This run uses the ASAP7 PDK with modified .lib files. The gates' delay, capacitance and power values were changed, so the results differ from those of the original ASAP7. The other PDK files (.lef, .gds, wire RC) are unchanged.

[config.mk]
export PLATFORM = asap7
export DESIGN_NAME = dispatch_credit_ctrl
export DESIGN_NICKNAME = d
export VERILOG_FILES = /design/src/rtl/dispatch_credit_ctrl_pkg.sv /design/src/rtl/dispatch_credit_ctrl_credit_counter.sv /design/src/rtl/dispatch_credit_ctrl.sv
export SDC_FILE = /design/constraint.sdc
export NUM_CORES = 1
export LEC_CHECK = 0
export BUFFER_PORTS_ARGS = -buffer_cell BUFx3_ASAP7_75t_R
export CAP_MARGIN = 15
export CORE_MARGIN = 1
export CORE_UTILIZATION = 56
export CORNER = TC
export DETAILED_ROUTE_END_ITERATION = 10
export HOLD_SLACK_MARGIN = 2.0
export PLACE_DENSITY = 0.9
export SETUP_SLACK_MARGIN = 15.0
export SLEW_MARGIN = 10
export SYNTH_ARGS = -nofsm -noshare
export SYNTH_HDL_FRONTEND = slang
export SYNTH_HIERARCHICAL = 1
export SYNTH_MINIMUM_KEEP_SIZE = 0
export SYNTH_SLANG_ARGS = --single-unit
export TC_NLDM_LIB_FILES = /design/modified/asap7sc7p5t_AO_RVT_TT_nldm_211120.lib /design/modified/asap7sc7p5t_INVBUF_RVT_TT_nldm_220122.lib /design/modified/asap7sc7p5t_OA_RVT_TT_nldm_211120.lib /design/modified/asap7sc7p5t_SIMPLE_RVT_TT_nldm_211120.lib /design/modified/asap7sc7p5t_SEQ_RVT_TT_nldm_220123.lib
[constraint.sdc]
# times in ps, capacitances in fF
create_clock -name clock -period 1105 [get_ports clock]
set_input_delay 331.5 -clock clock [delete_from_list [all_inputs] [get_ports clock]]
set_output_delay 331.5 -clock clock [all_outputs]
set_load 3 [all_outputs]
[src/rtl/dispatch_credit_ctrl_pkg.sv]
// Shared types and constants for the 3-wide dispatch credit controller.
package dispatch_credit_ctrl_pkg;

    typedef enum logic [1:0] {
        DC_RUN     = 2'd0,
        DC_RECOVER = 2'd1,
        DC_HALT    = 2'd2
    } disp_ctrl_state_e;

    localparam int SYS_PR_FREE_INIT = 32;

    function automatic logic [1:0] popcount3(input logic [2:0] v);
        return 2'(v[0]) + 2'(v[1]) + 2'(v[2]);
    endfunction

endpackage

[src/rtl/dispatch_credit_ctrl_credit_counter.sv]
// One free-entry credit counter: consume on dispatch, release on drain, bulk load on squash.
module dispatch_credit_ctrl_credit_counter #(
    parameter  int MAX = 32,
    localparam int CW  = $clog2(MAX + 1)
) (
    input  logic          clock,
    input  logic          reset_n,
    input  logic [1:0]    consume_i,
    input  logic [1:0]    release_i,
    input  logic          load_i,
    input  logic [CW-1:0] load_val_i,
    output logic [CW-1:0] count_o
);

    localparam int SW = CW + 1;

    logic [CW-1:0] count_q, count_d;
    logic [SW-1:0] sum;

    // One extra bit makes both underflow (wraps high) and overflow land above MAX.
    always_comb begin
        sum     = {1'b0, count_q} + SW'(release_i) - SW'(consume_i);
        count_d = load_i ? load_val_i : sum[CW-1:0];
    end

    // NOTE: registers use non-blocking assignments so every flop samples pre-edge values.
    always_ff @(posedge clock) begin
        if (!reset_n) begin
            count_q <= CW'(MAX);
        end else begin
            count_q <= count_d;
        end
    end

    assign count_o = count_q;

    credit_in_range: assert property (@(posedge clock) disable iff (!reset_n)
        load_i || (sum <= SW'(MAX)));

endmodule

[src/rtl/dispatch_credit_ctrl.sv]
// Credit-based dispatch scheduler: in-order stall mask, squash recovery and halt freeze.
module dispatch_credit_ctrl
    import dispatch_credit_ctrl_pkg::*;
#(
    parameter  int ROB_SIZE     = 32,
    parameter  int RS_SIZE      = 16,
    parameter  int SQ_SIZE      = 8,
    parameter  int PR_FREE_INIT = SYS_PR_FREE_INIT,
    localparam int CW_ROB       = $clog2(ROB_SIZE + 1),
    localparam int CW_RS        = $clog2(RS_SIZE + 1),
    localparam int CW_SQ        = $clog2(SQ_SIZE + 1),
    localparam int CW_PR        = $clog2(PR_FREE_INIT + 1)
) (
    input  logic              clock,
    input  logic              reset_n,
    input  logic [2:0]        req_valid_i,
    input  logic [2:0]        req_needs_pr_i,
    input  logic [2:0]        req_is_store_i,
    input  logic [2:0]        req_is_halt_i,
    input  logic [1:0]        rob_retire_cnt_i,
    input  logic [1:0]        rs_issue_cnt_i,
    input  logic [1:0]        sq_retire_cnt_i,
    input  logic [1:0]        fl_return_cnt_i,
    input  logic              squash_i,
    input  logic [CW_PR-1:0]  fl_recover_cnt_i,
    output logic [2:0]        dispatch_stall_mask_o,
    output logic [2:0]        dispatch_fire_o,
    output logic [CW_ROB-1:0] rob_credits_o,
    output logic [CW_RS-1:0]  rs_credits_o,
    output logic [CW_SQ-1:0]  sq_credits_o,
    output logic [CW_PR-1:0]  pr_credits_o,
    output disp_ctrl_state_e  ctrl_state_o
);

    disp_ctrl_state_e state_q, state_d;

    logic [2:0] stall_mask;
    logic [2:0] fire;
    logic       blocked;
    logic [1:0] cum_slot, cum_pr, cum_sq;

    // Walk oldest (slot 2) to youngest; once a slot blocks, all younger slots block too.
    always_comb begin
        // NOTE: every always_comb output gets a default first so no latch is inferred.
        stall_mask = 3'b111;
        blocked    = 1'b0;
        cum_slot   = '0;
        cum_pr     = '0;
        cum_sq     = '0;
        if (reset_n && !squash_i && state_q == DC_RUN) begin
            for (int i = 2; i >= 0; i--) begin
                if (req_valid_i[i] && !blocked) begin
                    cum_slot = cum_slot + 2'd1;
                    cum_pr   = cum_pr + 2'(req_needs_pr_i[i]);
                    cum_sq   = cum_sq + 2'(req_is_store_i[i]);
                    if (CW_ROB'(cum_slot) > rob_credits_o ||
                        CW_RS'(cum_slot)  > rs_credits_o  ||
                        CW_PR'(cum_pr)    > pr_credits_o  ||
                        CW_SQ'(cum_sq)    > sq_credits_o) begin
                        blocked = 1'b1;
                    end
                end
                stall_mask[i] = blocked;
                if (req_valid_i[i] && req_is_halt_i[i]) begin
                    blocked = 1'b1;
                end
            end
        end
    end

    assign fire                  = req_valid_i & ~stall_mask;
    assign dispatch_stall_mask_o = stall_mask;
    assign dispatch_fire_o       = fire;

    dispatch_credit_ctrl_credit_counter #(.MAX(ROB_SIZE)) u_rob_credit (
        .clock      (clock),
        .reset_n    (reset_n),
        .consume_i  (popcount3(fire)),
        .release_i  (rob_retire_cnt_i),
        .load_i     (squash_i),
        .load_val_i (CW_ROB'(ROB_SIZE)),
        .count_o    (rob_credits_o)
    );

    dispatch_credit_ctrl_credit_counter #(.MAX(RS_SIZE)) u_rs_credit (
        .clock      (clock),
        .reset_n    (reset_n),
        .consume_i  (popcount3(fire)),
        .release_i  (rs_issue_cnt_i),
        .load_i     (squash_i),
        .load_val_i (CW_RS'(RS_SIZE)),
        .count_o    (rs_credits_o)
    );

    dispatch_credit_ctrl_credit_counter #(.MAX(SQ_SIZE)) u_sq_credit (
        .clock      (clock),
        .reset_n    (reset_n),
        .consume_i  (popcount3(fire & req_is_store_i)),
        .release_i  (sq_retire_cnt_i),
        .load_i     (squash_i),
        .load_val_i (CW_SQ'(SQ_SIZE)),
        .count_o    (sq_credits_o)
    );

    // After a squash the free list reports its own recovered occupancy.
    dispatch_credit_ctrl_credit_counter #(.MAX(PR_FREE_INIT)) u_pr_credit (
        .clock      (clock),
        .reset_n    (reset_n),
        .consume_i  (popcount3(fire & req_needs_pr_i)),
        .release_i  (fl_return_cnt_i),
        .load_i     (squash_i),
        .load_val_i (fl_recover_cnt_i),
        .count_o    (pr_credits_o)
    );

    always_comb begin
        state_d = state_q;
        unique case (state_q)
            DC_RUN: begin
                if (squash_i) begin
                    state_d = DC_RECOVER;
                end else if (|(fire & req_is_halt_i)) begin
                    state_d = DC_HALT;
                end
            end
            DC_RECOVER: state_d = squash_i ? DC_RECOVER : DC_RUN;
            DC_HALT:    state_d = squash_i ? DC_RECOVER : DC_HALT;
            default:    state_d = DC_RUN;
        endcase
    end

    always_ff @(posedge clock) begin
        if (!reset_n) begin
            state_q <= DC_RUN;
        end else begin
            state_q <= state_d;
        end
    end

    assign ctrl_state_o = state_q;

endmodule

[asap7_excerpts/config.mk]
# From asap7/config.mk (excerpt)
# A value set with ?= is a default, which the design's own settings replace.
export DONT_USE_CELLS          = *x1p*_ASAP7* *xp*_ASAP7*
export DONT_USE_CELLS          += SDF* ICG*
export IO_PLACER_H             ?= M4
export IO_PLACER_V             ?= M5
export PLACE_DENSITY ?= 0.60
export MIN_ROUTING_LAYER       ?= M2
export MIN_CLK_ROUTING_LAYER   ?= M4
export MAX_ROUTING_LAYER       ?= M7
[asap7_excerpts/tech.lef]
# From asap7/lef/asap7_tech_1x_201209.lef (excerpt)
LAYER M1
  TYPE ROUTING ;
  DIRECTION VERTICAL ;
  PITCH 0.036 ;
  WIDTH 0.018 ;
END M1
LAYER M2
  TYPE ROUTING ;
  DIRECTION HORIZONTAL ;
  WIDTH 0.018 ;
  PITCH 0.045 0.036 ;
END M2
LAYER M3
  TYPE ROUTING ;
  DIRECTION VERTICAL ;
  PITCH 0.036 ;
  WIDTH 0.018 ;
END M3
LAYER M4
  TYPE ROUTING ;
  DIRECTION HORIZONTAL ;
  PITCH 0.048 ;
  WIDTH 0.024 ;
END M4
LAYER M5
  TYPE ROUTING ;
  DIRECTION VERTICAL ;
  PITCH 0.048 ;
  WIDTH 0.024 ;
END M5
LAYER M6
  TYPE ROUTING ;
  DIRECTION HORIZONTAL ;
  PITCH 0.064 ;
  WIDTH 0.032 ;
END M6
LAYER M7
  TYPE ROUTING ;
  DIRECTION VERTICAL ;
  PITCH 0.064 ;
  WIDTH 0.032 ;
  TYPE ROUTING ;
  DIRECTION VERTICAL ;
END M7
# From asap7/lef/asap7sc7p5t_28_R_1x_220121a.lef (excerpt)
SITE asap7sc7p5t
  CLASS CORE ;
  SIZE 0.054 BY 0.270 ;
END asap7sc7p5t
[asap7_excerpts/setRC.tcl]
# From asap7/setRC.tcl (excerpt)
# kohm/um and fF/um, for estimates until the routed wires are extracted.
set_layer_rc -layer M2 -resistance 4.62311E-02 -capacitance 1.84542E-01
set_layer_rc -layer M3 -resistance 3.63251E-02 -capacitance 1.53955E-01
set_layer_rc -layer M4 -resistance 2.03083E-02 -capacitance 1.89434E-01
set_layer_rc -layer M5 -resistance 1.93005E-02 -capacitance 1.71593E-01
set_layer_rc -layer M6 -resistance 1.18619E-02 -capacitance 1.76146E-01
set_layer_rc -layer M7 -resistance 1.25311E-02 -capacitance 1.47030E-01
set_wire_rc -signal -resistance 3.23151E-02 -capacitance 1.73323E-01
set_wire_rc -clock -resistance 5.13971E-02 -capacitance 1.44549E-01
[asap7_excerpts/modified/cells.lib]
/* Modified .lib (not the original ASAP7 values) */
/* Excerpt of the modified library that the flow read. Cells: for some kinds of gate, the type with
   the most instances after synthesis of run 1. It also covers part of the worst setup path after
   synthesis of run 1. Some of that path's arcs have their delay table, with only the index points
   near the path's slews and loads. Of an arc's conditions, only those that set its delay on the
   path are kept. The other tables are samples, cut to their first index points. All files have the
   units and conditions of the first. Other cells, attributes and tables are omitted. */
/* /design/modified/asap7sc7p5t_AO_RVT_TT_nldm_211120.lib (modified) */
library (asap7sc7p5t_AO_RVT_TT_nldm_211120) {
  delay_model : table_lookup;
  capacitive_load_unit (1,ff);
  leakage_power_unit : "1pW";
  time_unit : "1ps";
  voltage_unit : "1V";
  input_threshold_pct_fall : 50;
  input_threshold_pct_rise : 50;
  nom_voltage : 0.7;
  output_threshold_pct_fall : 50;
  output_threshold_pct_rise : 50;
  slew_lower_threshold_pct_fall : 10;
  slew_lower_threshold_pct_rise : 10;
  slew_upper_threshold_pct_fall : 90;
  slew_upper_threshold_pct_rise : 90;
  lu_table_template (delay_template_7x7_x1) {
    variable_1 : input_net_transition;
    variable_2 : total_output_net_capacitance;
  }
  cell (AO21x1_ASAP7_75t_R) {
    area : 0.08748;
    leakage_power () {
      value : 212.333;
    }
    pin (Y) {
      direction : output;
      function : "(A1 * A2) + (B)";
      max_capacitance : 46.08;
    }
    pin (A1) {
      direction : input;
      capacitance : 0.589387;
      rise_capacitance : 0.589387;
      fall_capacitance : 0.580328;
    }
    pin (A2) {
      direction : input;
      capacitance : 0.604221;
      rise_capacitance : 0.604221;
      fall_capacitance : 0.603787;
    }
    pin (B) {
      direction : input;
      capacitance : 0.604981;
      rise_capacitance : 0.598381;
      fall_capacitance : 0.604981;
    }
  }
  cell (AO21x2_ASAP7_75t_R) {
    area : 0.10206;
    pin (Y) {
      direction : output;
      function : "(A1 * A2) + (B)";
      max_capacitance : 92.16;
      timing () {
        related_pin : "B";
        timing_sense : positive_unate;
        timing_type : combinational;
        when : "(!A1 * A2)";
        cell_rise (delay_template_7x7_x1) {
          index_1 ("20, 40");
          index_2 ("2.88, 5.76, 11.52");
          values ( \
            "22.2835, 27.8571, 38.6169", \
            "26.9813, 32.7063, 43.4569" \
          );
        }
      }
    }
    pin (A1) {
      direction : input;
      capacitance : 0.589719;
      rise_capacitance : 0.589719;
      fall_capacitance : 0.581692;
    }
    pin (A2) {
      direction : input;
      capacitance : 0.606108;
      rise_capacitance : 0.606108;
      fall_capacitance : 0.605682;
    }
    pin (B) {
      direction : input;
      capacitance : 0.606793;
      rise_capacitance : 0.599118;
      fall_capacitance : 0.606793;
    }
  }
}
/* /design/modified/asap7sc7p5t_INVBUF_RVT_TT_nldm_220122.lib (modified) */
library (asap7sc7p5t_INVBUF_RVT_TT_nldm_211120) {
  lu_table_template (delay_template_7x7_x1) {
    variable_1 : input_net_transition;
    variable_2 : total_output_net_capacitance;
  }
  power_lut_template (power_template_7x7_x1) {
    variable_1 : input_transition_time;
    variable_2 : total_output_net_capacitance;
  }
  cell (BUFx2_ASAP7_75t_R) {
    area : 0.0729;
    leakage_power () {
      value : 166.44;
    }
    pin (Y) {
      direction : output;
      function : "A";
      max_capacitance : 92.16;
    }
    pin (A) {
      direction : input;
      capacitance : 0.544965;
      rise_capacitance : 0.544965;
      fall_capacitance : 0.544915;
    }
  }
  cell (BUFx6f_ASAP7_75t_R) {
    area : 0.1458;
    pin (Y) {
      direction : output;
      function : "A";
      max_capacitance : 184.32;
      timing () {
        related_pin : "A";
        timing_sense : positive_unate;
        timing_type : combinational;
        cell_rise (delay_template_7x7_x1) {
          index_1 ("20, 40");
          index_2 ("2.88, 5.76, 11.52, 23.04");
          values ( \
            "26.4322, 29.6571, 35.34, 45.9789", \
            "33.1118, 36.4355, 42.1808, 52.8729" \
          );
        }
      }
    }
    pin (A) {
      direction : input;
      capacitance : 1.22693;
      rise_capacitance : 1.22572;
      fall_capacitance : 1.22693;
    }
  }
  cell (INVx1_ASAP7_75t_R) {
    area : 0.04374;
    leakage_power () {
      value : 43.485;
    }
    pin (Y) {
      direction : output;
      function : "!A";
      max_capacitance : 46.08;
      timing () {
        related_pin : "A";
        timing_sense : negative_unate;
        timing_type : combinational;
        cell_rise (delay_template_7x7_x1) {
          index_1 ("20, 40, 80");
          index_2 ("1.44, 2.88, 5.76");
          values ( \
            "13.4364, 18.6248, 28.5626", \
            "18.2148, 24.8478, 35.1665", \
            "24.7485, 34.0918, 47.8012" \
          );
        }
      }
      internal_power () {
        related_pin : "A";
        rise_power (power_template_7x7_x1) {
          index_1 ("5, 10");
          index_2 ("0.72, 1.44, 2.88");
          values ( \
            "0.2006, 0.205849, 0.209395", \
            "0.191791, 0.196743, 0.198259" \
          );
        }
      }
    }
    pin (A) {
      direction : input;
      capacitance : 0.51454;
      rise_capacitance : 0.51454;
      fall_capacitance : 0.514307;
    }
  }
}
/* /design/modified/asap7sc7p5t_OA_RVT_TT_nldm_211120.lib (modified) */
library (asap7sc7p5t_OA_RVT_TT_nldm_211120) {
  lu_table_template (delay_template_7x7_x1) {
    variable_1 : input_net_transition;
    variable_2 : total_output_net_capacitance;
  }
  cell (OA211x2_ASAP7_75t_R) {
    area : 0.11664;
    leakage_power () {
      value : 185.382;
    }
    pin (Y) {
      direction : output;
      function : "(A1 * B * C) + (A2 * B * C)";
      max_capacitance : 92.16;
      timing () {
        related_pin : "A2";
        timing_sense : positive_unate;
        timing_type : combinational;
        cell_fall (delay_template_7x7_x1) {
          index_1 ("5, 10");
          index_2 ("1.44, 2.88");
          values ( \
            "41.6563, 46.8972", \
            "43.4108, 48.6362" \
          );
        }
      }
    }
    pin (A1) {
      direction : input;
      capacitance : 0.517378;
      rise_capacitance : 0.51211;
      fall_capacitance : 0.517378;
    }
    pin (A2) {
      direction : input;
      capacitance : 0.547922;
      rise_capacitance : 0.54765;
      fall_capacitance : 0.547922;
    }
    pin (B) {
      direction : input;
      capacitance : 0.417441;
      rise_capacitance : 0.417441;
      fall_capacitance : 0.410802;
    }
    pin (C) {
      direction : input;
      capacitance : 0.428721;
      rise_capacitance : 0.428721;
      fall_capacitance : 0.419607;
    }
  }
}
/* /design/modified/asap7sc7p5t_SIMPLE_RVT_TT_nldm_211120.lib (modified) */
library (asap7sc7p5t_SIMPLE_RVT_TT_nldm_211120) {
  lu_table_template (delay_template_7x7_x1) {
    variable_1 : input_net_transition;
    variable_2 : total_output_net_capacitance;
  }
  power_lut_template (power_template_7x7_x1) {
    variable_1 : input_transition_time;
    variable_2 : total_output_net_capacitance;
  }
  cell (AND3x1_ASAP7_75t_R) {
    area : 0.08748;
    leakage_power () {
      value : 119.904;
    }
    pin (Y) {
      direction : output;
      function : "(A * B * C)";
      max_capacitance : 46.08;
    }
    pin (A) {
      direction : input;
      capacitance : 0.524882;
      rise_capacitance : 0.524301;
      fall_capacitance : 0.524882;
    }
    pin (B) {
      direction : input;
      capacitance : 0.492183;
      rise_capacitance : 0.492183;
      fall_capacitance : 0.48158;
    }
    pin (C) {
      direction : input;
      capacitance : 0.491538;
      rise_capacitance : 0.491538;
      fall_capacitance : 0.479957;
    }
  }
  cell (AND4x1_ASAP7_75t_R) {
    area : 0.10206;
    pin (Y) {
      direction : output;
      function : "(A * B * C * D)";
      max_capacitance : 46.08;
      timing () {
        related_pin : "D";
        timing_sense : positive_unate;
        timing_type : combinational;
        cell_rise (delay_template_7x7_x1) {
          index_1 ("40, 80, 160");
          index_2 ("0.72, 1.44");
          values ( \
            "51.9843, 58.2965", \
            "57.8483, 64.2809", \
            "66.4811, 73.1894" \
          );
        }
      }
    }
    pin (A) {
      direction : input;
      capacitance : 0.529212;
      rise_capacitance : 0.528182;
      fall_capacitance : 0.529212;
    }
    pin (B) {
      direction : input;
      capacitance : 0.491744;
      rise_capacitance : 0.491744;
      fall_capacitance : 0.48164;
    }
    pin (C) {
      direction : input;
      capacitance : 0.488881;
      rise_capacitance : 0.488881;
      fall_capacitance : 0.47712;
    }
    pin (D) {
      direction : input;
      capacitance : 0.505323;
      rise_capacitance : 0.505323;
      fall_capacitance : 0.493774;
    }
  }
  cell (FAx1_ASAP7_75t_R) {
    area : 0.20412;
    leakage_power () {
      value : 367.087;
    }
    pin (CON) {
      direction : output;
      function : "(!A * !B) + (!A * !CI) + (!B * !CI)";
      max_capacitance : 46.08;
      timing () {
        related_pin : "A";
        timing_sense : negative_unate;
        timing_type : combinational;
        when : "(B * !CI)";
        cell_rise (delay_template_7x7_x1) {
          index_1 ("20, 40, 80, 160");
          index_2 ("0.72, 1.44, 2.88");
          values ( \
            "31.6056, 39.1912, 54.1968", \
            "38.4322, 46.3206, 61.406", \
            "48.2766, 57.8534, 74.8168", \
            "61.9902, 73.9815, 94.9999" \
          );
        }
      }
    }
    pin (SN) {
      direction : output;
      function : "(A * B * !CI) + (A * !B * CI) + (!A * B * CI) + (!A * !B * !CI)";
      max_capacitance : 46.08;
    }
    pin (A) {
      direction : input;
      capacitance : 1.57119;
      rise_capacitance : 1.56803;
      fall_capacitance : 1.57119;
    }
    pin (B) {
      direction : input;
      capacitance : 1.71717;
      rise_capacitance : 1.71644;
      fall_capacitance : 1.71717;
    }
    pin (CI) {
      direction : input;
      capacitance : 1.28524;
      rise_capacitance : 1.28338;
      fall_capacitance : 1.28524;
    }
  }
  cell (NAND2x1_ASAP7_75t_R) {
    area : 0.08748;
    leakage_power () {
      value : 139.59;
    }
    pin (Y) {
      direction : output;
      function : "(!A) + (!B)";
      max_capacitance : 46.08;
      timing () {
        related_pin : "A";
        timing_sense : negative_unate;
        timing_type : combinational;
        cell_rise (delay_template_7x7_x1) {
          index_1 ("5, 10");
          index_2 ("0.72, 1.44");
          values ( \
            "10.6884, 13.7415", \
            "12.4553, 15.6086" \
          );
        }
      }
    }
    pin (A) {
      direction : input;
      capacitance : 0.752539;
      rise_capacitance : 0.752539;
      fall_capacitance : 0.725018;
    }
    pin (B) {
      direction : input;
      capacitance : 0.752652;
      rise_capacitance : 0.751521;
      fall_capacitance : 0.752652;
    }
  }
  cell (NOR2x1_ASAP7_75t_R) {
    area : 0.08748;
    leakage_power () {
      value : 77.139;
    }
    pin (Y) {
      direction : output;
      function : "(!A * !B)";
      max_capacitance : 46.08;
      timing () {
        related_pin : "A";
        timing_sense : negative_unate;
        timing_type : combinational;
        cell_rise (delay_template_7x7_x1) {
          index_1 ("5, 10");
          index_2 ("0.72, 1.44");
          values ( \
            "11.3953, 14.84", \
            "13.2414, 16.7134" \
          );
        }
      }
    }
    pin (A) {
      direction : input;
      capacitance : 0.831129;
      rise_capacitance : 0.799907;
      fall_capacitance : 0.831129;
    }
    pin (B) {
      direction : input;
      capacitance : 0.844259;
      rise_capacitance : 0.844259;
      fall_capacitance : 0.842209;
    }
  }
  cell (OR2x2_ASAP7_75t_R) {
    area : 0.08748;
    pin (Y) {
      direction : output;
      function : "(A) + (B)";
      max_capacitance : 92.16;
      timing () {
        related_pin : "A";
        timing_sense : positive_unate;
        timing_type : combinational;
        cell_rise (delay_template_7x7_x1) {
          index_1 ("10, 20");
          index_2 ("1.44, 2.88");
          values ( \
            "30.5036, 35.6055", \
            "35.572, 40.608" \
          );
        }
      }
    }
    pin (A) {
      direction : input;
      capacitance : 0.420575;
      rise_capacitance : 0.41123;
      fall_capacitance : 0.420575;
    }
    pin (B) {
      direction : input;
      capacitance : 0.432234;
      rise_capacitance : 0.432234;
      fall_capacitance : 0.431234;
    }
  }
  cell (OR3x1_ASAP7_75t_R) {
    area : 0.08748;
    leakage_power () {
      value : 103.726;
    }
    pin (Y) {
      direction : output;
      function : "(A) + (B) + (C)";
      max_capacitance : 46.08;
    }
    pin (A) {
      direction : input;
      capacitance : 0.490952;
      rise_capacitance : 0.490952;
      fall_capacitance : 0.489212;
    }
    pin (B) {
      direction : input;
      capacitance : 0.459041;
      rise_capacitance : 0.449647;
      fall_capacitance : 0.459041;
    }
    pin (C) {
      direction : input;
      capacitance : 0.459279;
      rise_capacitance : 0.449008;
      fall_capacitance : 0.459279;
    }
  }
  cell (TIEHIx1_ASAP7_75t_R) {
    area : 0.04374;
    leakage_power () {
      value : 0.727771;
    }
    pin (H) {
      direction : output;
      function : "1";
    }
  }
  cell (XNOR2x2_ASAP7_75t_R) {
    area : 0.16038;
    leakage_power () {
      value : 404.478;
    }
    pin (Y) {
      direction : output;
      function : "(A * B) + (!A * !B)";
      max_capacitance : 92.16;
      timing () {
        related_pin : "B";
        timing_sense : negative_unate;
        timing_type : combinational;
        when : "!A";
        cell_fall (delay_template_7x7_x1) {
          index_1 ("5, 10, 20");
          index_2 ("1.44, 2.88");
          values ( \
            "36.5186, 40.4287", \
            "38.106, 41.98", \
            "40.9149, 44.8148" \
          );
        }
      }
      internal_power () {
        related_pin : "B";
        when : "!A";
        rise_power (power_template_7x7_x1) {
          index_1 ("5, 10, 20");
          index_2 ("1.44, 2.88");
          values ( \
            "0.979382, 0.995058", \
            "0.971464, 0.98649", \
            "0.959804, 0.97483" \
          );
        }
      }
    }
    pin (A) {
      direction : input;
      capacitance : 0.972655;
      rise_capacitance : 0.968393;
      fall_capacitance : 0.972655;
    }
    pin (B) {
      direction : input;
      capacitance : 0.940348;
      rise_capacitance : 0.940348;
      fall_capacitance : 0.83577;
    }
  }
}
/* /design/modified/asap7sc7p5t_SEQ_RVT_TT_nldm_220123.lib (modified) */
library (asap7sc7p5t_SEQ_RVT_TT_nldm_220123) {
  lu_table_template (delay_template_7x7) {
    variable_1 : input_net_transition;
    variable_2 : total_output_net_capacitance;
  }
  power_lut_template (passive_power_template_7x1) {
    variable_1 : input_transition_time;
  }
  cell (DFFHQNx1_ASAP7_75t_R) {
    area : 0.2916;
    leakage_power () {
      value : 259.603;
    }
    pin (QN) {
      direction : output;
      function : "IQN";
      max_capacitance : 46.08;
      timing () {
        related_pin : "CLK";
        timing_sense : non_unate;
        timing_type : rising_edge;
        cell_rise (delay_template_7x7) {
          index_1 ("5, 10");
          index_2 ("0.72, 1.44, 2.88");
          values ( \
            "43.1348, 47.6178, 54.9193", \
            "44.7224, 49.2105, 56.5136" \
          );
        }
      }
    }
    pin (CLK) {
      direction : input;
      capacitance : 0.427262;
      rise_capacitance : 0.42702;
      fall_capacitance : 0.427262;
      internal_power () {
        when : "(!D * !QN)";
        fall_power (passive_power_template_7x1) {
          index_1 ("5, 10");
          values ( \
            "1.13046, 1.1237" \
          );
        }
      }
    }
    pin (D) {
      direction : input;
      capacitance : 0.50294;
      rise_capacitance : 0.50294;
      fall_capacitance : 0.500135;
    }
    ff (IQN,IQNN) {
      clocked_on : "CLK";
      next_state : "!D";
    }
  }
}
The following results are with the modified .lib, not the original.
## Cells and area after synthesis of run 1, for the excerpt's cell types

Instances and area:

| library cell | count | area of all instances (sq um) |
|---|---|---|
| INVx1 | 61 | 2.668 |
| NAND2x1 | 28 | 2.449 |
| DFFHQNx1 | 23 | 6.707 |
| AND3x1 | 20 | 1.750 |
| OA211x2 | 18 | 2.100 |
| XNOR2x2 | 16 | 2.566 |
| FAx1 | 12 | 2.449 |
| AO21x1 | 12 | 1.050 |
| NOR2x1 | 11 | 0.962 |
| OR3x1 | 10 | 0.875 |
| AND4x1 | 7 | 0.714 |
| OR2x2 | 7 | 0.612 |
| BUFx2 | 2 | 0.146 |
| BUFx6f | 1 | 0.146 |
| AO21x2 | 1 | 0.102 |
| TIEHIx1 | 1 | 0.044 |
| other types (30) | 86 | 10.454 |
| all cells | 316 | 35.794 |

## Slew, load and delay along the worst setup path after synthesis of run 1

Ideal clock, no wire load.

- Path kind: input-to-reg
- Arrival at the input port: 331.5 ps

Arc by arc:

| library cell | arc | edge in and out | input transition (ps) | load capacitance (fF) | cell delay (ps) |
|---|---|---|---|---|---|
| BUFx2 | A -> Y | fall -> fall | 0.0 | 5.71 | 33.5 |
| INVx1 | A -> Y | fall -> rise | 31.5 | 2.40 | 20.2 |
| AO21x2 | B -> Y | rise -> rise | 24.8 | 3.20 | 24.0 |
| AND5x2 | E -> Y | rise -> rise | 18.2 | 2.85 | 68.6 |
| AND3x4 | A -> Y | rise -> rise | 34.3 | 2.95 | 50.6 |
| AND3x1 | B -> Y | rise -> rise | 22.5 | 0.52 | 38.7 |
| AND3x2 | C -> Y | rise -> rise | 16.9 | 1.23 | 45.1 |
| BUFx6f | A -> Y | rise -> rise | 20.6 | 6.91 | 31.0 |
| AND2x4 | B -> Y | rise -> rise | 19.6 | 1.57 | 32.4 |
| FAx1 | A -> CON | rise -> fall | 13.4 | 0.51 | 20.9 |
| INVx1 | A -> Y | fall -> rise | 32.5 | 1.57 | 17.0 |
| FAx1 | A -> SN | rise -> fall | 19.6 | 2.09 | 89.6 |
| FAx1 | A -> CON | fall -> rise | 65.6 | 1.99 | 59.9 |
| AND4x1 | D -> Y | rise -> rise | 81.0 | 0.41 | 55.2 |
| OR2x2 | A -> Y | rise -> rise | 19.4 | 0.94 | 33.5 |
| XNOR2x2 | B -> Y | rise -> fall | 13.6 | 0.55 | 36.7 |
| OA211x2 | A2 -> Y | fall -> fall | 9.9 | 0.50 | 40.0 |

- Arrival time: 1028.4 ps
- Required time: 1097.9 ps
- Setup slack: 69.5 ps

The following results are with the modified .lib, not the original.
==> qor.txt, run 1 <==
share of cells above drive strength 1: 41.1%
Tmin final: 1040 ps
Setup Skew: 5.18 ps
synth top area cells: DFFHQNx1 (19%), INVx1 (7.5%), XNOR2x2 (7.2%)
Final Core Density: 69.7%
Pins Over Slew Limit: 0
Syn Inst Count: 316
TritonCTS buffer count: 3
number of remaining DRC errors: 0
crit path launch type: input pin
DPL Wire Length: 604 um
pwr/cell area: 3740 nW/um2
FF-to-FF path depth: 17
maximum vdd drop: 816 uV
Post-Route WL: 745 um
sequential share of the synthesized area: 18.7%
post-cts sizing count: 0
global-route wire length before repair: 1220 um
RSZ-0062 raised after global routing: false
clock latency on the worst-skew pair: 70 ps
cell taking the most area after synthesis: DFFHQNx1
Final period util: 94.1%
Final Hold Viols: 0
ANT cells: 0
Slew HR: 58.4%
Detailed Routing Iterations Pass 1: 2
max-cap violations: 0
num rows: 29
Setup Viol. Count Final: 0
fillcell total: 343
wire length per cell: 1.67 um
Fin Setup TNS: 0 ps
run status: finished, final reports clean
GP Congestion: 0.555
M4 routed WL: 71 um
LEAKAGE: 44.9 nW
Avg Cell Area, Syn: 0.113 um2
f_max: 962 MHz
worst setup path category: in2out
commonest cells after routing, fill and taps aside: INVx1 (61), BUFx3 (59), NAND2x1 (28), DFFHQNx1 (23), AND3x1 (20)
clk sink count: 23
Setup crit end kind: output port
share of the synthesized area in the top cell type: 18.7%
Ys Warns: 36
#FFs+latches synth: 23
Reg-to-Reg End: u_pr_credit/count_o[4]$_SDFF_PN0_
post-route cell area: 43.3 um2
CTS tree: built
Area growth syn-to-layout: 21.1%
total setup buffers inserted after CTS: 0
Post-DP Area: 42.9 um2
Hold WC Path Type: reg2reg
chip height: 9.99 um
Min Hold Slack: 89.0 ps
hold path start: ctrl_state_o[1]$_SDFFE_PN0P_
CTS root buffer: BUFx2
area of the mapped netlist: 35.8 um2
vias per inst: 6.65
register area: 6.71 um2
clk buf depth: 2
R2R Setup Slk: 227 ps
ys flop type: DFFHQNx1
area of the multi-input gates: 25.7 um2
Async SR Flop Fraction: 0%
Clk pin slew, worst setup/hold paths: 58 ps
core footprint: 62.2 um2
Slew @ Worst Pin: 133 ps
via count: 2,974
CTS hold repair buffers: 0
Final ANT Viol Nets: 0
grt ovf: 0
Die ar.: 99.9 um2
largest net degree at the start of global routing: 33
Port Buffer Count: 57
library cells used by synthesis: 46
I/O pins: 58
Routed M2 length: 260 um
Die X-Extent: 9.99 um
CP max FO: 6
most common library cell in the layout ignoring fill and taps: INVx1
vias in the first global route: 2,879
WHS Path Cells: 1
M3 WL: 376 um
Initial DRC Count: 49
H-tree depth: 1
Worst EP arrival: 708 ps
Worst EP required: 774 ps
r2r startpoint: u_pr_credit/count_o[2]$_SDFF_PN0_
Total GRT Usage: 9.28%
hold worst-path end: ctrl_state_o[0]$_SDFFE_PN0P_
Starting Density: 57.6%
final net count: 431
registers in the layout (all words and copies together) (netlist names):
register              count
ctrl_state_o              2
u_pr_credit/count_o       6
u_rs_credit/count_o       5
u_sq_credit/count_o       4
u_rob_credit/count_o      6
kinds of logic (layout without fill, tap and decap cells):
| kind of cell | Yosys count | after routing | synth area share (%) |
|---|---|---|---|
| other | 2 | 15 | 0.244 |
| and+or+nand+nor | 124 | 124 | 33.5 |
| xor gates and xnor gates | 23 | 23 | 10.5 |
| adders and majority gates | 15 | 15 | 7.94 |
| buffers and inverters | 70 | 130 | 9.33 |
| DFF | 23 | 23 | 18.7 |
| AOI/OAI and AO/OA | 59 | 59 | 19.8 |
metrics by stage:
stage	worst slack [ps]	total power, W	std cells
6_report	65.2	0.000162	447
5_1_grt	61.0	0.000166	447
4_1_cts	70.2	0.000162	447
3_5_place_dp	15.5	0.000147	443
3_3_place_gp	35.7	0.000146	443
2_1_floorplan	69.5	0.000132	329
critical path: stages:
cell    delay [ps]
BUFx3           22
INVx1           12
OA33x2          40
AO21x2          29
AND5x2          73
AND3x4          55
AND3x1          41
AND3x2          62
BUFx3           41
area by class of cell:
| type | count | area share, % |
|---|---|---|
| inverter | 67 | 7.03 |
| clock buffer | 4 | 0.975 |
| timing repair buffer | 59 | 11.9 |
| multi-input combinational | 221 | 59.2 |
| tie | 15 | 1.51 |
| tap | 58 | 3.90 |
| sequential | 23 | 15.5 |
Yosys cell counts (4+ instances only):
cell      number
FAx1          12
INVx2          4
NAND2x1       28
OR5x1          4
AND2x2        17
AND3x1        20
OR3x1         10
XNOR2x2       16
OA21x2         8
AO21x1        12
OR2x2          7
NOR2x1        11
DFFHQNx1      23
OA211x2       18
AO32x1         4
INVx1         61
OR4x1          7
XNOR2x1        4
AND4x1         7
power by group:
group / leakage, nW / switching, W / internal, W
combinational: 38.4 / 0.0000298 / 0.0000538
sequential: 5.90 / 0.00000417 / 0.0000575
clock: 0.624 / 0.00000835 / 0.00000866
total: 44.9 / 0.0000423 / 0.000120
routing by layer:
layer	vias to the layer above	global-route usage [%]	share of wire (%)
M7	-	0	0
M6	0	0	0
M5	0	3.56	4.8
M4	43	2.05	9.5
M3	200	19.8	50
M2	1567	19.3	35
M1	1164	-	-
how the worst max path moves through the flow:
| stage | startpoint | end | slack [ps] | cells past startpoint |
|---|---|---|---|---|
| after CTS | req_needs_pr_i[2] | dispatch_fire_o[0] | 70 | 9 |
| after detailed placement | req_needs_pr_i[2] | u_pr_credit/count_o[4]$_SDFF_PN0_ | 15 | 17 |
| after floorplan | req_valid_i[2] | u_pr_credit/count_o[4]$_SDFF_PN0_ | 69 | 17 |
| final | req_needs_pr_i[2] | dispatch_fire_o[0] | 65 | 9 |
| after global placement | req_needs_pr_i[2] | u_pr_credit/count_o[4]$_SDFF_PN0_ | 36 | 17 |
| after global routing | req_needs_pr_i[2] | dispatch_fire_o[0] | 61 | 9 |
Power figures use the tool's default switching activity.
==> run 2, diff against run 1 <==
--- a/config.mk
+++ b/config.mk
@@ -7,6 +7,7 @@
 export LEC_CHECK = 0
 export BUFFER_PORTS_ARGS = -buffer_cell BUFx3_ASAP7_75t_R
 export CAP_MARGIN = 15
+export CORE_ASPECT_RATIO = 1.2
 export CORE_MARGIN = 1
 export CORE_UTILIZATION = 56
 export CORNER = TC
The following results are with the modified .lib, not the original.
==> qor.txt, run 2 (synthesized netlist as in run 1, its figures left out) <==
run status: finished, final reports clean
DR top layer: M5
Area growth syn-to-layout: 21.6%
clock latency on the worst-skew pair: 69 ps
Final Hold Viols: 0
placed cell count: 449
ANT cells: 0
Final ANT Viol Nets: 0
final net count: 431
GP Congestion: 0.556
pwr/cell area: 3720 nW/um2
CP top delay family: simple AND/OR/NAND/NOR gates
Slew HR: 57.8%
total setup buffers inserted after CTS: 0
max-cap violations: 0
CTS root buffer: BUFx2
Final period util: 93.8%
LEAKAGE: 44.9 nW
CTS tree: built
Fin Setup TNS: 0 ps
Worst path max stage delay: 72 ps
I/O pins: 58
Port Buffer Count: 57
maximum vdd drop: 1040 uV
Slew @ Worst Pin: 135 ps
Initial DRC Count: 79
Total GRT Usage: 9.58%
CTS hold repair buffers: 0
Setup crit end kind: output port
Place WS: 20.8 ps
Hold WC Path Type: reg2reg
worst setup margin: 68.4 ps
worst setup path category: in2out
most common library cell in the layout ignoring fill and taps: INVx1
share of cells above drive strength 1: 41.1%
M3 WL: 384 um
vias in the first global route: 2,919
Post-Route WL: 743 um
clk buf depth: 2
Worst EP arrival: 705 ps
core footprint: 62.5 um2
f_max: 965 MHz
Pins Over Slew Limit: 0
M4 routed WL: 49 um
CP bufs+invs: 3
Setup Viol. Count Final: 0
RSZ-0062 raised after global routing: false
largest net degree at the start of global routing: 32
TritonCTS buffer count: 3
number of remaining DRC errors: 0
post-cts sizing count: 0
commonest cells after routing, fill and taps aside: INVx1 (61), BUFx3 (59), NAND2x1 (28), DFFHQNx1 (23), AND3x1 (20)
crit path launch type: input pin
Starting Density: 57.3%
clk sink count: 23
CP Cell Sequence: BUFx3 > INVx1 > OA33x2 > AO21x2 > AND5x2 > AND3x4 > AND3x1 > AND3x2 > BUFx3
Detailed Routing Iterations Pass 1: 4
Die ar.: 100 um2
fin cells: 453
CP max FO: 6
Clk pin slew, worst setup/hold paths: 55 ps
wire length per cell: 1.64 um
Slowest cell on crit path: AND5x2
grt ovf: 0
H-tree depth: 1
DPL Wire Length: 614 um
global-route wire length before repair: 1250 um
Die X-Extent: 9.30 um
num rows: 32
via count: 2,900
Tmin final: 1037 ps
Setup Skew: 6.19 ps
Worst EP required: 774 ps
vias per inst: 6.40
Routed M2 length: 266 um
cell mode on critical path: BUFx3
chip height: 10.8 um
[run 2: cell counts in the layout (fill, tap and decap cells not counted)]
No cell type changed its count.
[run 2: routing by layer]
layer / GRT usage [%] / vias up
M1: - / 1166
M3: 20.7 / 162
M6: 0 / 0
M5: 4.03 / 0
M2: 20.4 / 1532
M7: 0 / -
M4: 1.30 / 40
[run 2: area by class of cell]
class,instances,area (um2)
flip-flops and latches,23,6.71
fillers,362,19.0
clock buffers,4,0.423
multi-input cells,221,25.7
well taps,64,1.87
repair buffers,59,5.16
inverters,67,3.05
tie cells,15,0.656
[run 2: final timing paths]
path	from	endpoint	slack, ps	cells past startpoint
setup / recovery	req_needs_pr_i[2]	dispatch_fire_o[0]	68	9
setup reg to reg	u_pr_credit/count_o[2]$_SDFF_PN0_	u_pr_credit/count_o[4]$_SDFF_PN0_	235	17
hold reg to reg	ctrl_state_o[0]$_SDFFE_PN0P_	ctrl_state_o[0]$_SDFFE_PN0P_	87	1
hold / removal	ctrl_state_o[0]$_SDFFE_PN0P_	ctrl_state_o[0]$_SDFFE_PN0P_	87	1
[run 2: worst reg2reg max path, stage delays in order, from the launching register on]
cell      delay (ps)
DFFHQNx1          79
INVx3             17
OR5x1             77
OA33x2            62
AO21x2            33
AND5x2            57
AND3x4            49
AND3x1            29
AND3x2            41
AND2x4            41
FAx1              28
INVx1             17
FAx1             107
FAx1              71
AND4x1            57
OR2x2             35
XNOR2x2           37
OA211x2           41
[run 2: power by group]
part            total, W  leakage [nW]  switching (W)  internal (W)
Sequential     0.0000616          5.90     0.00000414     0.0000575
Combinational  0.0000836          38.4      0.0000298     0.0000538
Clock          0.0000167         0.624     0.00000804    0.00000866
Total           0.000162          44.9      0.0000420      0.000120
[run 2: through the flow]
step / util, % / hold slack, ps / cell area (um2) / power [W]
floorplan: - / 81.6 / 36.4 / 0.000132
detailed placement: 68.9 / 85.9 / 43.1 / 0.000147
finish: 69.6 / 86.6 / 43.5 / 0.000162
CTS: 69.6 / 85.4 / 43.5 / 0.000162
global route: 69.6 / 88.5 / 43.5 / 0.000166
global placement: 68.9 / 85.3 / 43.1 / 0.000146
==> run 3, diff against run 2 <==
--- a/config.mk
+++ b/config.mk
@@ -8,12 +8,11 @@
 export BUFFER_PORTS_ARGS = -buffer_cell BUFx3_ASAP7_75t_R
 export CAP_MARGIN = 15
 export CORE_ASPECT_RATIO = 1.2
-export CORE_MARGIN = 1
-export CORE_UTILIZATION = 56
+export CORE_UTILIZATION = 61
 export CORNER = TC
 export DETAILED_ROUTE_END_ITERATION = 10
 export HOLD_SLACK_MARGIN = 2.0
-export PLACE_DENSITY = 0.9
+export PLACE_DENSITY = 0.95
 export SETUP_SLACK_MARGIN = 15.0
 export SLEW_MARGIN = 10
 export SYNTH_ARGS = -nofsm -noshare
==> constraint.sdc (replaced) <==
# times in ps, capacitances in fF
create_clock -name clock -period 1210 [get_ports clock]
set_input_delay 363 -clock clock [delete_from_list [all_inputs] [get_ports clock]]
set_output_delay 363 -clock clock [all_outputs]
set_load 3 [all_outputs]
The following results are with the modified .lib, not the original.
==> qor.txt, run 3 (synthesized netlist as in run 1, its figures left out) <==
Setup Viol. Count Final: 0
R2R Setup Slk: 337 ps
cell mode on critical path: BUFx3
post-route cell area: 43.2 um2
worst setup path category: in2out
Slowest cell on crit path: AND5x2
final net count: 429
CTS root buffer: BUFx2
Total GRT Usage: 10.1%
Tmin final: 1100 ps
Setup crit end kind: output port
DPL Wire Length: 594 um
Initial DRC Count: 53
via count: 2,932
clk sink count: 23
global-route wire length before repair: 1230 um
CP Cell Sequence: BUFx3 > INVx1 > OA33x2 > AO21x2 > AND5x2 > AND3x4 > AND3x1 > AND3x2 > BUFx3
Pins Over Slew Limit: 0
Final Core Density: 76.6%
crit path launch type: input pin
Post-DP Area: 42.8 um2
RSZ-0062 raised after global routing: false
Final period util: 90.9%
most common library cell in the layout ignoring fill and taps: INVx1
largest net degree at the start of global routing: 34
Worst EP arrival: 737 ps
start point of the critical path: req_needs_pr_i[2]
Min Hold Slack: 86.1 ps
fillcell total: 294
Clk pin slew, worst setup/hold paths: 54 ps
vias per inst: 6.56
maximum vdd drop: 742 uV
CP max FO: 6
max-cap violations: 0
TritonCTS buffer count: 3
Slew @ Worst Pin: 139 ps
Area growth syn-to-layout: 20.8%
H-tree depth: 1
vias in the first global route: 2,885
ANT cells: 0
run status: finished, final reports clean
chip height: 10.4 um
WHS Path Cells: 1
Final ANT Viol Nets: 0
total setup buffers inserted after CTS: 0
number of remaining DRC errors: 0
post-cts sizing count: 0
area of the multi-input gates: 25.7 um2
GP Congestion: 0.563
share of cells above drive strength 1: 40.8%
Port Buffer Count: 57
CTS hold repair buffers: 0
I/O pins: 58
hold path start: ctrl_state_o[0]$_SDFFE_PN0P_
hold worst-path end: ctrl_state_o[0]$_SDFFE_PN0P_
Starting Density: 63.4%
wire length per cell: 1.63 um
FF-to-FF path depth: 17
Worst EP required: 847 ps
CTS tree: built
Post-Route WL: 729 um
num rows: 30
Fin Setup TNS: 0 ps
core footprint: 56.4 um2
Slew HR: 56.5%
Hold WC Path Type: reg2reg
Setup Skew: 5.85 ps
Detailed Routing Iterations Pass 1: 4
grt ovf: 0
Die ar.: 93.4 um2
Final Hold Viols: 0
Reg-to-Reg End: u_pr_credit/count_o[4]$_SDFF_PN0_
f_max: 909 MHz
Die X-Extent: 8.99 um
LEAKAGE: 44.7 nW
r2r startpoint: u_pr_credit/count_o[2]$_SDFF_PN0_
pwr/cell area: 3420 nW/um2
Worst path max stage delay: 72 ps
clock latency on the worst-skew pair: 70 ps
overall power: 0.000148 W
clk buf depth: 2
register area: 6.71 um2
commonest cells after routing, fill and taps aside: INVx1 (61), BUFx3 (57), NAND2x1 (28), DFFHQNx1 (23), AND3x1 (20)
run 3: changes by cell type in the layout (fill, tap and decap cells not counted), sizes merged:
cell / change
BUF: -2
run 3: how the worst max path moves through the flow:
| stage | slack (ps) | depth (start not counted) | endpoint |
|---|---|---|---|
| floorplan | 143 | 17 | u_pr_credit/count_o[4]$_SDFF_PN0_ |
| global placement | 108 | 17 | u_pr_credit/count_o[4]$_SDFF_PN0_ |
| detailed placement | 90 | 17 | u_pr_credit/count_o[4]$_SDFF_PN0_ |
| CTS | 112 | 9 | dispatch_fire_o[0] |
| global route | 102 | 9 | dispatch_fire_o[0] |
| finish | 110 | 9 | dispatch_fire_o[0] |
run 3: through the flow:
stage | setup slack (ps) | std cells
after floorplan | 143 | 329
after global placement | 108 | 443
after detailed placement | 90.1 | 443
after CTS | 112 | 447
after global routing | 102 | 447
final | 110 | 447
run 3: report_power, final:
part	total, W	internal (W)	switching, W
clock	0.0000153	0.00000791	0.00000736
sequential	0.0000563	0.0000525	0.00000375
combinational	0.0000762	0.0000490	0.0000272
run 3: routing by layer:
metal  up-vias  global-route usage (%)  wire, um
M7           -                       0         0
M6           0                       0         0
M5           0                    3.93        34
M4          35                    2.04        65
M3         189                    21.4       380
M2        1547                    21.3       249
M1        1161                       -         -
run 3: area by class of cell:
cell class | instances | share of cell area (%)
multi-input cells | 221 | 59.4
flip-flops and latches | 23 | 15.5
repair buffers | 57 | 11.5
inverters | 67 | 7.05
well taps | 60 | 4.05
tie cells | 15 | 1.52
clock buffers | 4 | 0.978
run 3: critical path: cells and delay by family:
family          cells  cell delay [ps]
simple gates        4              227
buf+inv             3               74
compound gates      2               71
